<file path="src/rtl/loader_pkg.sv">
// Shared types and constants for the instruction-memory loader.
package loader_pkg;

  localparam int unsigned INST_SIZE_DEFAULT = 32;
  localparam int unsigned BYTES_PER_WORD    = INST_SIZE_DEFAULT / 8;

  typedef enum logic [1:0] {
    StIdle,
    StRecv,
    StWrite,
    StDone
  } loader_state_e;

  // Bytes per instruction word for an arbitrary word width.
  function automatic int unsigned bytes_per_word(input int unsigned inst_size);
    return inst_size / 8;
  endfunction

endpackage

</file>
<file path="src/rtl/word_assembler.sv">
// Collects a little-endian byte stream into instruction words.
// word_next is the register contents with the incoming byte already placed at
// the current index, so the owner can capture a complete word on the cycle its
// last byte is accepted.
module word_assembler
  import loader_pkg::*;
#(
  parameter int unsigned INST_SIZE = INST_SIZE_DEFAULT
) (
  input  logic                 clk,
  input  logic                 rst,
  input  logic                 clear,
  input  logic                 accept,
  input  logic [7:0]           byte_data,
  output logic                 last_byte,
  output logic [INST_SIZE-1:0] word_next
);

  localparam int unsigned Bpw  = bytes_per_word(INST_SIZE);
  localparam int unsigned IdxW = (Bpw > 1) ? $clog2(Bpw) : 1;
  localparam logic [IdxW-1:0] LastIdx = IdxW'(Bpw - 1);

  logic [IdxW-1:0]      idx_q;
  logic [INST_SIZE-1:0] data_q;

  assign last_byte = (idx_q == LastIdx);

  // Place the incoming byte into its lane of the partial word.
  always_comb begin
    word_next = data_q;
    for (int k = 0; k < int'(Bpw); k++) begin
      if (idx_q == IdxW'(k)) begin
        word_next[8*k +: 8] = byte_data;
      end
    end
  end

  // Byte index and partial-word register; the index wraps after the last lane.
  always_ff @(posedge clk) begin
    if (rst) begin
      idx_q  <= '0;
      data_q <= '0;
    end else if (clear) begin
      idx_q <= '0;
    end else if (accept) begin
      data_q <= word_next;
      idx_q  <= last_byte ? '0 : idx_q + 1'b1;
    end
  end

endmodule

</file>
<file path="src/rtl/inst_mem_loader.sv">
// Streams a program, byte by byte, into instruction memory and holds the core
// in reset until a complete load has finished.
module inst_mem_loader
  import loader_pkg::*;
#(
  parameter int unsigned INST_MEM_DEPTH = 8,
  parameter int unsigned INST_SIZE      = BYTES_PER_WORD * 8
) (
  input  logic                      clk,
  input  logic                      rst,
  input  logic                      load_start,
  input  logic [INST_MEM_DEPTH:0]   load_len,
  input  logic                      load_abort,
  input  logic                      byte_valid,
  input  logic [7:0]                byte_data,
  output logic                      byte_ready,
  output logic                      imem_we,
  output logic [INST_MEM_DEPTH-1:0] imem_addr,
  output logic [INST_SIZE-1:0]      imem_wdata,
  output logic                      cpu_rst,
  output logic                      busy,
  output logic                      done,
  output logic                      err
);

  // Largest legal length: the whole memory.
  localparam logic [INST_MEM_DEPTH:0] MaxLen = {1'b1, {INST_MEM_DEPTH{1'b0}}};

  loader_state_e state_q, state_d;

  logic [INST_MEM_DEPTH:0]   len_q;
  logic [INST_MEM_DEPTH:0]   word_cnt_q;
  logic [INST_MEM_DEPTH:0]   word_cnt_inc;
  logic [INST_MEM_DEPTH-1:0] addr_q;
  logic [INST_SIZE-1:0]      wdata_q;
  logic                      err_q;

  logic                      len_ok;
  logic                      start_ok;
  logic                      start_bad;
  logic                      accept;
  logic                      latch_word;
  logic                      last_byte;
  logic [INST_SIZE-1:0]      word_next;

  assign len_ok       = (load_len != '0) && (load_len <= MaxLen);
  assign word_cnt_inc = word_cnt_q + 1'b1;

  word_assembler #(
    .INST_SIZE (INST_SIZE)
  ) u_word_assembler (
    .clk       (clk),
    .rst       (rst),
    .clear     (start_ok),
    .accept    (accept),
    .byte_data (byte_data),
    .last_byte (last_byte),
    .word_next (word_next)
  );

  // Next-state and per-cycle control decode.
  always_comb begin
    state_d    = state_q;
    start_ok   = 1'b0;
    start_bad  = 1'b0;
    accept     = 1'b0;
    latch_word = 1'b0;
    unique case (state_q)
      StIdle, StDone: begin
        // Abort is meaningless here; start is the only request honoured.
        if (load_start) begin
          if (len_ok) begin
            start_ok = 1'b1;
            state_d  = StRecv;
          end else begin
            start_bad = 1'b1;
          end
        end
      end
      StRecv: begin
        if (load_abort) begin
          state_d = StIdle;
        end else if (byte_valid) begin
          accept = 1'b1;
          if (last_byte) begin
            latch_word = 1'b1;
            state_d    = StWrite;
          end
        end
      end
      StWrite: begin
        // The strobe for this cycle is already out; abort only redirects.
        if (load_abort) begin
          state_d = StIdle;
        end else if (word_cnt_inc == len_q) begin
          state_d = StDone;
        end else begin
          state_d = StRecv;
        end
      end
      default: state_d = StIdle;
    endcase
  end

  // State, length/word counters, error pulse and the write-port registers.
  always_ff @(posedge clk) begin
    if (rst) begin
      state_q    <= StIdle;
      len_q      <= '0;
      word_cnt_q <= '0;
      addr_q     <= '0;
      wdata_q    <= '0;
      err_q      <= 1'b0;
    end else begin
      state_q <= state_d;
      err_q   <= start_bad;
      if (start_ok) begin
        len_q      <= load_len;
        word_cnt_q <= '0;
      end else if (state_q == StWrite) begin
        word_cnt_q <= word_cnt_inc;
      end
      // Capture address and data together so both hold after the strobe.
      if (latch_word) begin
        addr_q  <= word_cnt_q[INST_MEM_DEPTH-1:0];
        wdata_q <= word_next;
      end
    end
  end

  // Outputs are pure decodes of the state plus the held write-port registers.
  always_comb begin
    byte_ready = (state_q == StRecv);
    imem_we    = (state_q == StWrite);
    busy       = (state_q == StRecv) || (state_q == StWrite);
    done       = (state_q == StDone);
    cpu_rst    = (state_q != StDone);
    err        = err_q;
    imem_addr  = addr_q;
    imem_wdata = wdata_q;
  end

endmodule

</file>
<file path="config.mk">
export PLATFORM = asap7
export DESIGN_NAME = inst_mem_loader
export DESIGN_NICKNAME = d
export VERILOG_FILES = /design/src/rtl/loader_pkg.sv /design/src/rtl/word_assembler.sv /design/src/rtl/inst_mem_loader.sv
export SDC_FILE = /design/constraint.sdc
export NUM_CORES = 1
export LEC_CHECK = 0
export BUFFER_PORTS_ARGS = -buffer_cell BUFx2_ASAP7_75t_R
export CORE_UTILIZATION = 57
export CORNER = TC
export DETAILED_ROUTE_END_ITERATION = 8
export PLACE_DENSITY = 0.81
export SETUP_SLACK_MARGIN = 50.0
export SLEW_MARGIN = 10
export SYNTH_ARGS = -nofsm -noshare
export SYNTH_HDL_FRONTEND = slang
export SYNTH_SLANG_ARGS = --single-unit
</file>
<file path="constraint.sdc">
# times in ps, capacitances in fF
create_clock -name clk -period 378 [get_ports clk]
set_clock_uncertainty 10 [all_clocks]
set_input_delay 56.7 -clock clk [delete_from_list [all_inputs] [get_ports clk]]
set_output_delay 56.7 -clock clk [all_outputs]
set_load 2 [all_outputs]
</file>
==> key figures <==
Placement
  • Dpl hpwl: 709 um
  • Placed cell count: 539
  • Place WS: 61.1 ps
  • Placed Instance Area: 61.2 um2
  • Final RePlAce weighted congestion: 0.551
  • Input/output buffers: 67

Layout
  • NumNets Final: 502
  • Non-Filler Instances: 557
  • Share of cells above drive strength 1: 0.371
  • Post-layout util: 0.655
  • Fin area: 62.9 um2
  • Layout area overhead: 12.3%
  • Fillers: 477
  • Ant diodes: 0

Die
  • Initial core utilization: 0.583
  • Full die area: ~140 um2
  • CORE AREA: 96.1 um2
  • Die Y: 11.9 um
  • IO Pins: between 60 and 70
  • Width of the die: 11.9 um
  • Row cnt: 36

Synthesis
  • Number of synthesized register bits: 87
  • Synth Area per Inst: 0.132 um2
  • Synth Warn #: 1
  • Syn Nets: roughly 450
  • Library cells used by synthesis: 27
  • Syn Inst Count: 424
  • Mapped Area: 56.0 um2
  • Post-synthesis sequential area ratio: 0.453

Detailed routing
  • Total number of vias: around 3700
  • Routed wl M3: 451 um
  • 1st-iter DRT viols: about 120
  • # DRC: 0
  • Final wirelength: roughly 1000 um
  • WL M4: 78 um
  • Final ANT Viol Nets: 0
  • Vias/cell: 6.62
  • Routed M2 length: roughly 400 um
  • Drt pass-1 iters: 2
  • Routed wire per std cell: 1.77 um

Setup path
  • Cell family with most CP delay: flip-flops
  • Crit-path cells: NAND2x2 -> INVx1 -> BUFx2
  • Crit end category: output port
  • Worst r2r path cells: 5
  • CP Max Fanout: 9
  • Critical path data required time: 311 ps
  • CP Depth: 3
  • CP bufs+invs: 2
  • Kind of critical path: reg -> out
  • CP Data Arrival Time: approximately 250 ps
  • Slowest stage delay, CP: 87 ps
  • FF-to-FF setup slack: 65 ps
  • Worst setup SP type: flip-flop
  • Slowest CP cell: DFFHQNx1

Power
  • Power density over cell area: 9350 nW/um2
  • Worst IR Drop VDD: between 3 and 4 mV
  • P_leak: 59.5 nW
  • Power, Total: 0.588 mW

Timing
  • Hold Slack: 4.31 ps
  • Setup violations, final: 0
  • Setup TNS: 0 ps
  • Final period utilization: 0.830
  • RSZ-0062 raised after global routing: false
  • Rel. slew slack: 0.567
  • Final hold violations: 0
  • Final setup margin: 64.4 ps
  • F_max: 3.19 GHz
  • Pins over their slew limit: 0
  • Worst slew pin tran: between 100 and 150 ps
  • Minimum clock period: 314 ps

Worst hold path
  • Worst hold path type: in -> reg
  • Hold path cells: 2

Global routing
  • Largest net degree at the start of global routing: 37
  • First-pass GRT wire length: 1600 um
  • Vias in the first global route: 3553
  • GRT Overall Usage: 0.0875
  • Total grt overflow: 0

Clocking
  • Longest Clk Path Bufs: 2
  • Inserted Clock Buffers: 9
  • Root Driver: BUFx2
  • Clk pin slew, worst setup/hold paths: 46 ps
  • Clock latency at the later pin of the worst-skew pair: 69 ps
  • CTS HTree Levels: 3
  • CTS Sinks: 87
  • TritonCTS clock tree: done

Flow run
  • Maximum Capacitance Violations: 0

Outcome
  • Status: finished, final reports clean
[layer usage]
layer | up-vias | global-route usage | part of all wire
M1 | 1515 | - | -
M2 | 1937 | 0.204 | 0.41
M3 | 177 | 0.162 | 0.46
M4 | 57 | 0.0292 | 0.079
M5 | 0 | 0.0353 | 0.053
M6 | 0 | 0 | 0
M7 | - | 0 | 0
[cell type report]
class                           instances  area (um2)  share of cell area
Clock inverter                          5       0.496             0.00788
Sequential cell                        87        25.4               0.403
Clock buffer                           11       0.933              0.0148
Inverter                               57        2.51              0.0399
Tap cell                               72        2.10              0.0334
Timing Repair Buffer                   76        5.66              0.0899
Multi-Input combinational cell        249        25.8               0.411
[cell families (layout without fill, tap and decap cells)]
logic type	count (synthesis)	after routing	share of synthesized area
DFF	87	87	0.453
AOI/OAI and AO/OA	113	113	0.222
and+or+nand+nor	120	120	0.192
xor gates and xnor gates	16	16	0.0458
buffers and inverters	88	149	0.0872
[power by group]
group | internal [mW] | switching [mW] | leakage, nW | total (mW)
clock | 0.0459 | 0.100 | 1.60 | 0.146
sequential | 0.296 | 0.0160 | 19.1 | 0.312
combinational | 0.0646 | 0.0658 | 38.8 | 0.130
[final timing paths]
kind,start,to
min,load_len[3],len_q[3]
max,state_q[0],imem_we
max reg2reg,word_cnt_q[4],state_q[1]
min reg2reg,imem_wdata[11],imem_wdata[11]
[placed cells by master (no fill, tap or decap), types with 12 or more instances in the layout]
master,instances
AO21x1,26
NOR2x1,13
OR3x1,16
BUFx2,78
NAND2x1,53
AND3x1,12
AOI21x1,24
OA211x2,44
INVx1,56
DFFHQNx1,86
[cells in the mapped netlist (all sizes together)]
cell | number | area [um2]
AOI221 | 1 | 0.204
OR5 | 1 | 0.117
AND3 | 12 | 1.05
BUF | 31 | 2.38
INV | 57 | 2.51
OR3 | 16 | 1.40
AO21 | 26 | 2.27
OA21 | 10 | 1.02
AOI21 | 24 | 2.80
NOR2 | 13 | 1.14
XNOR2 | 11 | 1.76
OA211 | 44 | 5.13
OR4 | 9 | 0.919
NAND3 | 1 | 0.160
AND2 | 6 | 0.525
DFFHQN | 87 | 25.4
OR2 | 7 | 0.642
XOR2 | 5 | 0.802
OAI21 | 6 | 0.700
AND4 | 1 | 0.102
NAND2 | 54 | 4.72
AO222 | 1 | 0.175
AO32 | 1 | 0.117
[sequential cells by signal, indices dropped and copies added, names as in the netlist]
signal,flops
state_q,2
len_q,9
imem_wdata,32
err,1
imem_addr,8
word_cnt_q,9
u_word_assembler.data_q,24
u_word_assembler.idx_q,2
[worst reg2reg max path, stage by stage, from the launching register on]
cell,delay (ps)
DFFHQNx1,85
OR5x1,73
OR3x1,37
AO222x2,39
OR4x1,39
AOI221x1,17
[repair_timing]
action | 4_1_cts | 5_1_grt
hold buffers | 1 | 0
resized for setup | 2 | 1
setup buffers | 1 | 0
pin swaps | 0 | 0
endpoints found under the setup margin | 1 | 1
gates cloned | 0 | 0
hold endpoints to repair | 1 | 0
Note: power is estimated with default switching activity, not from simulation.
